### src/rtl/mem_arbiter.sv
// mem_arbiter
//   Arbitrates an instruction-fetch port and a data port onto a single memory
//   request channel. Data requests normally win. A fetch that has waited
//   through STARVE_MAX consecutive data grants is granted next. A transfer
//   that gets no m_ack within TIMEOUT cycles is aborted. The abort returns
//   zero data and sets the sticky err flag.
//
// Ports
//   clk, rst_n          clock, synchronous active-low reset
//   i_req/i_addr        fetch request (held until i_valid) and address
//   i_rdata/i_valid     fetch data and one-cycle completion pulse
//   d_rd/d_wr/d_addr    data read/write request (held until d_valid), address
//   d_wdata             write data
//   d_rdata/d_valid     read data and one-cycle completion pulse
//   m_req/m_wr          memory request and direction (1 = write)
//   m_addr/m_wdata      memory address and write data
//   m_rdata/m_ack       memory read data and completion
//   busy                high whenever the arbiter is not IDLE
//   err                 sticky: timeout or simultaneous read+write request
//
// Timing: a request seen in IDLE is granted at that edge, and m_req rises
// the next cycle. An m_ack sampled at the following edge moves the FSM to
// DONE, where the valid pulse is visible. That is three cycles from the
// cycle the request is raised to the valid cycle, inclusive.

module mem_arbiter #(
  parameter int STARVE_MAX = 4,
  parameter int TIMEOUT    = 255
) (
  input  logic        clk,
  input  logic        rst_n,
  input  logic        i_req,
  input  logic [31:0] i_addr,
  output logic [31:0] i_rdata,
  output logic        i_valid,
  input  logic        d_rd,
  input  logic        d_wr,
  input  logic [31:0] d_addr,
  input  logic [31:0] d_wdata,
  output logic [31:0] d_rdata,
  output logic        d_valid,
  output logic        m_req,
  output logic        m_wr,
  output logic [31:0] m_addr,
  output logic [31:0] m_wdata,
  input  logic [31:0] m_rdata,
  input  logic        m_ack,
  output logic        busy,
  output logic        err
);

  localparam int SW = $clog2(STARVE_MAX + 1);

  typedef enum logic [1:0] {IDLE, IXFER, DXFER, DONE} state_t;

  state_t        state, state_nxt;
  logic [SW-1:0] starve_cnt;
  logic [7:0]    timeout_cnt;
  logic          data_req;
  logic          fetch_win;
  logic          tmo_hit;

  assign data_req  = d_rd | d_wr;
  assign fetch_win = i_req && (!data_req || (starve_cnt == SW'(STARVE_MAX)));
  // Fires on the cycle whose increment brings timeout_cnt to TIMEOUT, so
  // m_req stays high for exactly TIMEOUT cycles before the abort.
  assign tmo_hit   = !m_ack && (timeout_cnt == 8'(TIMEOUT - 1));

  always_comb begin
    state_nxt = state;
    case (state)
      IDLE:         if (i_req || data_req) state_nxt = fetch_win ? IXFER : DXFER;
      IXFER, DXFER: if (m_ack || tmo_hit)  state_nxt = DONE;
      DONE:         state_nxt = IDLE;
      default:      state_nxt = IDLE;
    endcase
  end

  always_ff @(posedge clk) begin
    if (!rst_n) state <= IDLE;
    else        state <= state_nxt;
  end

  always_ff @(posedge clk) begin
    if (!rst_n) begin
      m_req       <= 1'b0;
      m_wr        <= 1'b0;
      m_addr      <= 32'h0;
      m_wdata     <= 32'h0;
      i_rdata     <= 32'h0;
      d_rdata     <= 32'h0;
      i_valid     <= 1'b0;
      d_valid     <= 1'b0;
      busy        <= 1'b0;
      err         <= 1'b0;
      starve_cnt  <= '0;
      timeout_cnt <= 8'h0;
    end else begin
      busy    <= (state_nxt != IDLE);
      i_valid <= 1'b0;
      d_valid <= 1'b0;
      case (state)
        IDLE: begin
          timeout_cnt <= 8'h0;
          if (state_nxt == IXFER) begin
            m_req      <= 1'b1;
            m_wr       <= 1'b0;
            m_addr     <= i_addr;
            m_wdata    <= 32'h0;
            starve_cnt <= '0;
          end else if (state_nxt == DXFER) begin
            // A read+write collision is serviced as a write and flagged.
            m_req   <= 1'b1;
            m_wr    <= d_wr;
            m_addr  <= d_addr;
            m_wdata <= d_wdata;
            if (d_rd && d_wr) err <= 1'b1;
            if (!i_req)                              starve_cnt <= '0;
            else if (starve_cnt != SW'(STARVE_MAX))  starve_cnt <= starve_cnt + 1'b1;
          end
        end
        IXFER, DXFER: begin
          if (m_ack) begin
            m_req <= 1'b0;
            if (state == IXFER) begin
              i_rdata <= m_rdata;
              i_valid <= 1'b1;
            end else begin
              if (!m_wr) d_rdata <= m_rdata;
              d_valid <= 1'b1;
            end
          end else begin
            timeout_cnt <= timeout_cnt + 8'h1;
            if (tmo_hit) begin
              m_req <= 1'b0;
              err   <= 1'b1;
              if (state == IXFER) begin
                i_rdata <= 32'h0;
                i_valid <= 1'b1;
              end else begin
                d_rdata <= 32'h0;
                d_valid <= 1'b1;
              end
            end
          end
        end
        default: ; // DONE: valid pulse is visible; no arbitration, m_ack ignored
      endcase
    end
  end

endmodule

### config.mk
export PLATFORM = ihp-sg13g2
export DESIGN_NAME = mem_arbiter
export DESIGN_NICKNAME = d
export VERILOG_FILES = /design/src/rtl/mem_arbiter.sv
export SDC_FILE = /design/constraint.sdc
export NUM_CORES = 1
export LEC_CHECK = 0
export ABC_AREA = 1
export BUFFER_PORTS_ARGS = -buffer_cell sg13g2_buf_2
export CELL_PAD_IN_SITES_DETAIL_PLACEMENT = 1
export CELL_PAD_IN_SITES_GLOBAL_PLACEMENT = 2
export CORE_MARGIN = 20
export CORE_UTILIZATION = 32
export CTS_CLUSTER_DIAMETER = 50
export DETAILED_ROUTE_END_ITERATION = 7
export PLACE_DENSITY = 0.89
export SLEW_MARGIN = 30
export SYNTH_ARGS = -nofsm -noshare
export SYNTH_HDL_FRONTEND = slang
export SYNTH_SLANG_ARGS = --single-unit
### constraint.sdc
create_clock -name clk -period 1.6 [get_ports clk]
set_clock_uncertainty 0.05 [all_clocks]
set_input_delay 0.24 -clock clk [delete_from_list [all_inputs] [get_ports clk]]
set_output_delay 0.24 -clock clk [all_outputs]
set_load 0.01 [all_outputs]
==> results <==
- The run finished, with violations left.
- The final reports fail on max-fanout violations.
- Counting the fill cells in the layout gives 2,822.
- The number of antenna violations at the first check in global routing came to 0.
- The vertical die dimension is 242 um.
- The max-capacitance violation count is 0.
- Clock-pin slew was measured on the worst setup and hold paths at 0.03 ns.
- The fraction of final layout cells sized beyond drive strength 1 is 27.4%.
- The most heavily used metal layer in global routing is Metal2.
- In the synthesized netlist, the cells that appear most often are sg13g2_nand2_1, sg13g2_dfrbpq_1, sg13g2_a21oi_1, sg13g2_nor2_1, sg13g2_o21ai_1.
- The overall power after layout is 11,400 uW.
- The accumulated negative setup slack is 0 ns.
- The launch point of the critical path is state[0]$_SDFF_PN0_.
- After detailed placement, the total cell area comes to 17,000 sq um.
- The detailed-route wire length per cell is 26.3 um.
- Synthesis inferred 147 register bits.
- CTS saw 147 sinks.
- The reg-to-reg critical path endpoint is i_rdata[29]$_SDFFE_PN0P_.
- For this run the aggregate overflow at the end of global routing stands at 0.
- The worst setup path is launched from a register.
- The CTS root buffer is sg13g2_buf_8.
- The post-synthesis instance total is 834.
- The number of failing hold endpoints at the final stage is 0.
- The worst setup path is captured at a register.
- Per report_power, the sequential group accounts for 48.3% of the total.
- The tap cell count is 0.
- The biggest area consumer among synthesized cells is sg13g2_dfrbpq_1.
- The number of search-and-repair iterations in the first detailed-routing pass is 4.
- The maximum fanout count along the critical path is 8.
- The max-fanout violation count is 1.
- The first routing iteration left 287 violations.
- The worst hold path belongs to the class in -> reg.
- Synthesis instantiated 22 different standard cells from the library.
- The number of setup violations in the final report is 0.
- In this run the worst setup path terminates at i_rdata[29]$_SDFFE_PN0P_.
- The path type of the worst setup path is reg -> reg.
- Once detailed placement completed, the half-perimeter wirelength came to 29,600 um.
- The horizontal die dimension is 242 um.
- The period utilization is 92.4%.
- The Metal2 demand-to-capacity share in global routing is 20.4%.
- The floorplan step defined a die boundary enclosing 58,500 sq um.
- The number of clock buffers inserted by TritonCTS is 49.
- The total routing usage reported by global routing is 8.41%.
- The analysis attributes to cell leakage a power of 1.26 uW.
- Sequential cells were found to cover 55.2% of the synthesized design area.
- The number of design rule violations left after detail routing is 0.
- In the routed layout, each cell is associated on average with a via count of 5.03.
- After synthesis, the largest area contributor takes up 55.2% of total cell area.
- Global routing used 13.9% of the available Metal3 tracks.
- Cell internal power was estimated by the tool at 9130 uW.
- The most used flip-flop cell after synthesis is sg13g2_dfrbpq_1.
- The required time at the endpoint of the critical path is 1.78 ns.
- The wire length of the first global-routing pass is 56,600 um.
- Sorting the synthesized cells by area gives the leading types as sg13g2_dfrbpq_1, sg13g2_nand2_1, sg13g2_a21oi_1, sg13g2_nor2_1, sg13g2_o21ai_1.
- Relative to the synthesized area, the layout overhead comes to 47.8%.
- At the end of the flow, the number of nets in the layout was 1,534.
- Setup slack on the worst reg-to-reg path comes out at 0.12 ns.
- In this run the critical register-to-register path is launched from state[0]$_SDFF_PN0_.
- The floorplan has 52 rows.
- Net switching is 20.2% of the power.
- In this run the power spent charging and discharging nets is 2300 uW.
- TritonCTS built the clock tree.
- Based on the critical path, the design can be clocked at up to 676 MHz.
- In the global route stage, Metal4 resource usage came out at 0%.
- The number of cells on the worst reg-to-reg path is 7.
- For this configuration, the core starts out at a cell density of 32.9%.
- The pin slew with the least headroom to its limit is 0.305 ns.
- The number of diodes is 0.
- The clock share of power is 37.9%.
- The number of global-route vias before repair is 7,914.
- The power per cell area is 592 nW/um^2.
- The fraction of power consumed by combinational cells is 13.7%.
- Summing every instance area after synthesis gives 13,100 sq um.
- The final critical path time including I/O delays and setup is 1.48 ns.
- The maximum clock path buffer count is 3.
- The final weighted congestion in routability-driven placement is 0.576.
- The most common cell in the netlist is sg13g2_nand2_1.
- The latest clock arrival within the worst-skew pair is 0.37 ns.
- The clock tree synthesis step divided the H-tree into 5 levels.
- The arrival time at the worst endpoint is 1.66 ns.
- The floorplan core area is 39,600 sq um.
- The number of I/O port buffers is 267.
- The max-slew violation count is 0.
- Once detail routing completed, the nets flagged for antenna violations numbered 0.
- The routed wire length is 37,200 um.
- The vias after detailed routing is 7,092.
- Headroom to the max-slew limit came out at 87.8%.
- The maximum number of pins on one net before global-route repair is 17.
- 268 I/O pins were placed.
- The yosys synthesis warning count is 1.
- The final instance area is 19,300 sq um.
- A synthesized cell averages 15.7 sq um.
- The worst-case vdd ir drop is 10.4 mV.
what timing repair did:
| item | CTS | global route |
|---|---|---|
| setup endpoints to repair | 23 | 70 |
| gates resized for setup | 1 | 19 |
| endpoints found under the hold margin | 34 | 3 |
| pin swaps | 0 | 0 |
| setup buffers | 1 | 5 |
| hold buffers | 34 | 3 |
worst min path at each step:
stage / start / endpoint / slack (ns) / cells past startpoint
4_1_cts: d_wdata[26] / m_wdata[26]$_SDFFE_PN0P_ / 0.0006 / 3
2_1_floorplan: timeout_cnt[4]$_SDFFE_PN0P_ / timeout_cnt[4]$_SDFFE_PN0P_ / 0.22 / 2
3_3_place_gp: m_req$_SDFFE_PN0P_ / m_req$_SDFFE_PN0P_ / 0.24 / 2
5_1_grt: m_rdata[30] / d_rdata[30]$_SDFFE_PN0P_ / 0.0007 / 3
6_report: m_rdata[13] / d_rdata[13]$_SDFFE_PN0P_ / 0.02 / 3
3_5_place_dp: m_req$_SDFFE_PN0P_ / m_req$_SDFFE_PN0P_ / 0.24 / 2
flip-flops by register name, summed over array words and instances, names as in the netlist:
register	cells
busy	1
d_rdata	32
d_valid	1
err	1
i_rdata	32
i_valid	1
m_addr	32
m_req	1
m_wdata	32
m_wr	1
starve_cnt	3
state	2
timeout_cnt	8
logic make-up (layout without fill, tap and decap cells):
logic type	count (synthesis)	count (layout)	share of synthesized area (%)
buf+inv	119	550	7.55
flops	147	147	55.2
other cells	1	147	0.0556
compound gates	175	175	12.6
xor+xnor	1	1	0.111
simple gates	391	391	24.5
area by class of cell:
cell class                      instances  area [sq um]  share of cell area [%]
Multi-Input combinational cell        567          4880                    25.3
Sequential cell                       147          7200                    37.3
Tie cell                              147          1070                    5.53
Clock inverter                         13          70.8                   0.367
Inverter                               56           305                    1.58
Clock buffer                           49          1500                    7.80
Timing Repair Buffer                  432          4260                    22.1
cell usage in the layout, fill, tap and decap left out:
cell,instances
sg13g2_a21o_1,13
sg13g2_a21oi_1,99
sg13g2_a21oi_2,2
sg13g2_a221oi_1,1
sg13g2_buf_1,85
sg13g2_buf_16,16
sg13g2_buf_2,290
sg13g2_buf_4,7
sg13g2_buf_8,46
sg13g2_dfrbpq_1,146
sg13g2_dfrbpq_2,1
sg13g2_dlygate4sd3_1,37
sg13g2_inv_1,69
sg13g2_nand2_1,165
sg13g2_nand2_2,10
sg13g2_nand2b_1,35
sg13g2_nand2b_2,10
sg13g2_nand3_1,12
sg13g2_nand4_1,32
sg13g2_nor2_1,93
sg13g2_nor2_2,5
sg13g2_nor2b_1,2
sg13g2_nor3_1,27
sg13g2_o21ai_1,60
sg13g2_tiehi,147
sg13g2_xor2_1,1
layer usage:
layer   wire length [um]  vias up
Metal1                 -     3837
Metal4               439        0
Metal2             19800     3207
Metal5                 0        -
Metal3             17000       48
metrics by stage:
stage / utilization (%) / instances / setup slack, ns / hold slack, ns
after floorplan: - / 980 / 0.210 / 0.225
after global placement: 42.8 / 1305 / 0.0000223 / 0.235
after detailed placement: 42.8 / 1306 / -0.0644 / 0.237
after CTS: 48.3 / 1403 / 0.00508 / 0.000608
after global routing: 48.7 / 1411 / -0.0126 / 0.000696
final: 48.7 / 1411 / 0.121 / 0.0195
power by group through the flow:
stage	registers (uW)	clock network (uW)	logic (uW)
6_report	5530	4340	1570
5_1_grt	5550	4570	1760
4_1_cts	5530	4390	1540
3_5_place_dp	5570	0	1480
3_3_place_gp	5560	0	1440
2_1_floorplan	5600	0	777
worst max-delay path, stage by stage, from the launching register on:
cell and delay, ns:
sg13g2_dfrbpq_1 0.24, sg13g2_inv_1 0.10, sg13g2_nor2_2 0.12, sg13g2_buf_1 0.19, sg13g2_buf_1 0.20, sg13g2_buf_1 0.21
sg13g2_nand2b_1 0.12, sg13g2_a21oi_1 0.11
(Power assumes the default switching activity.)
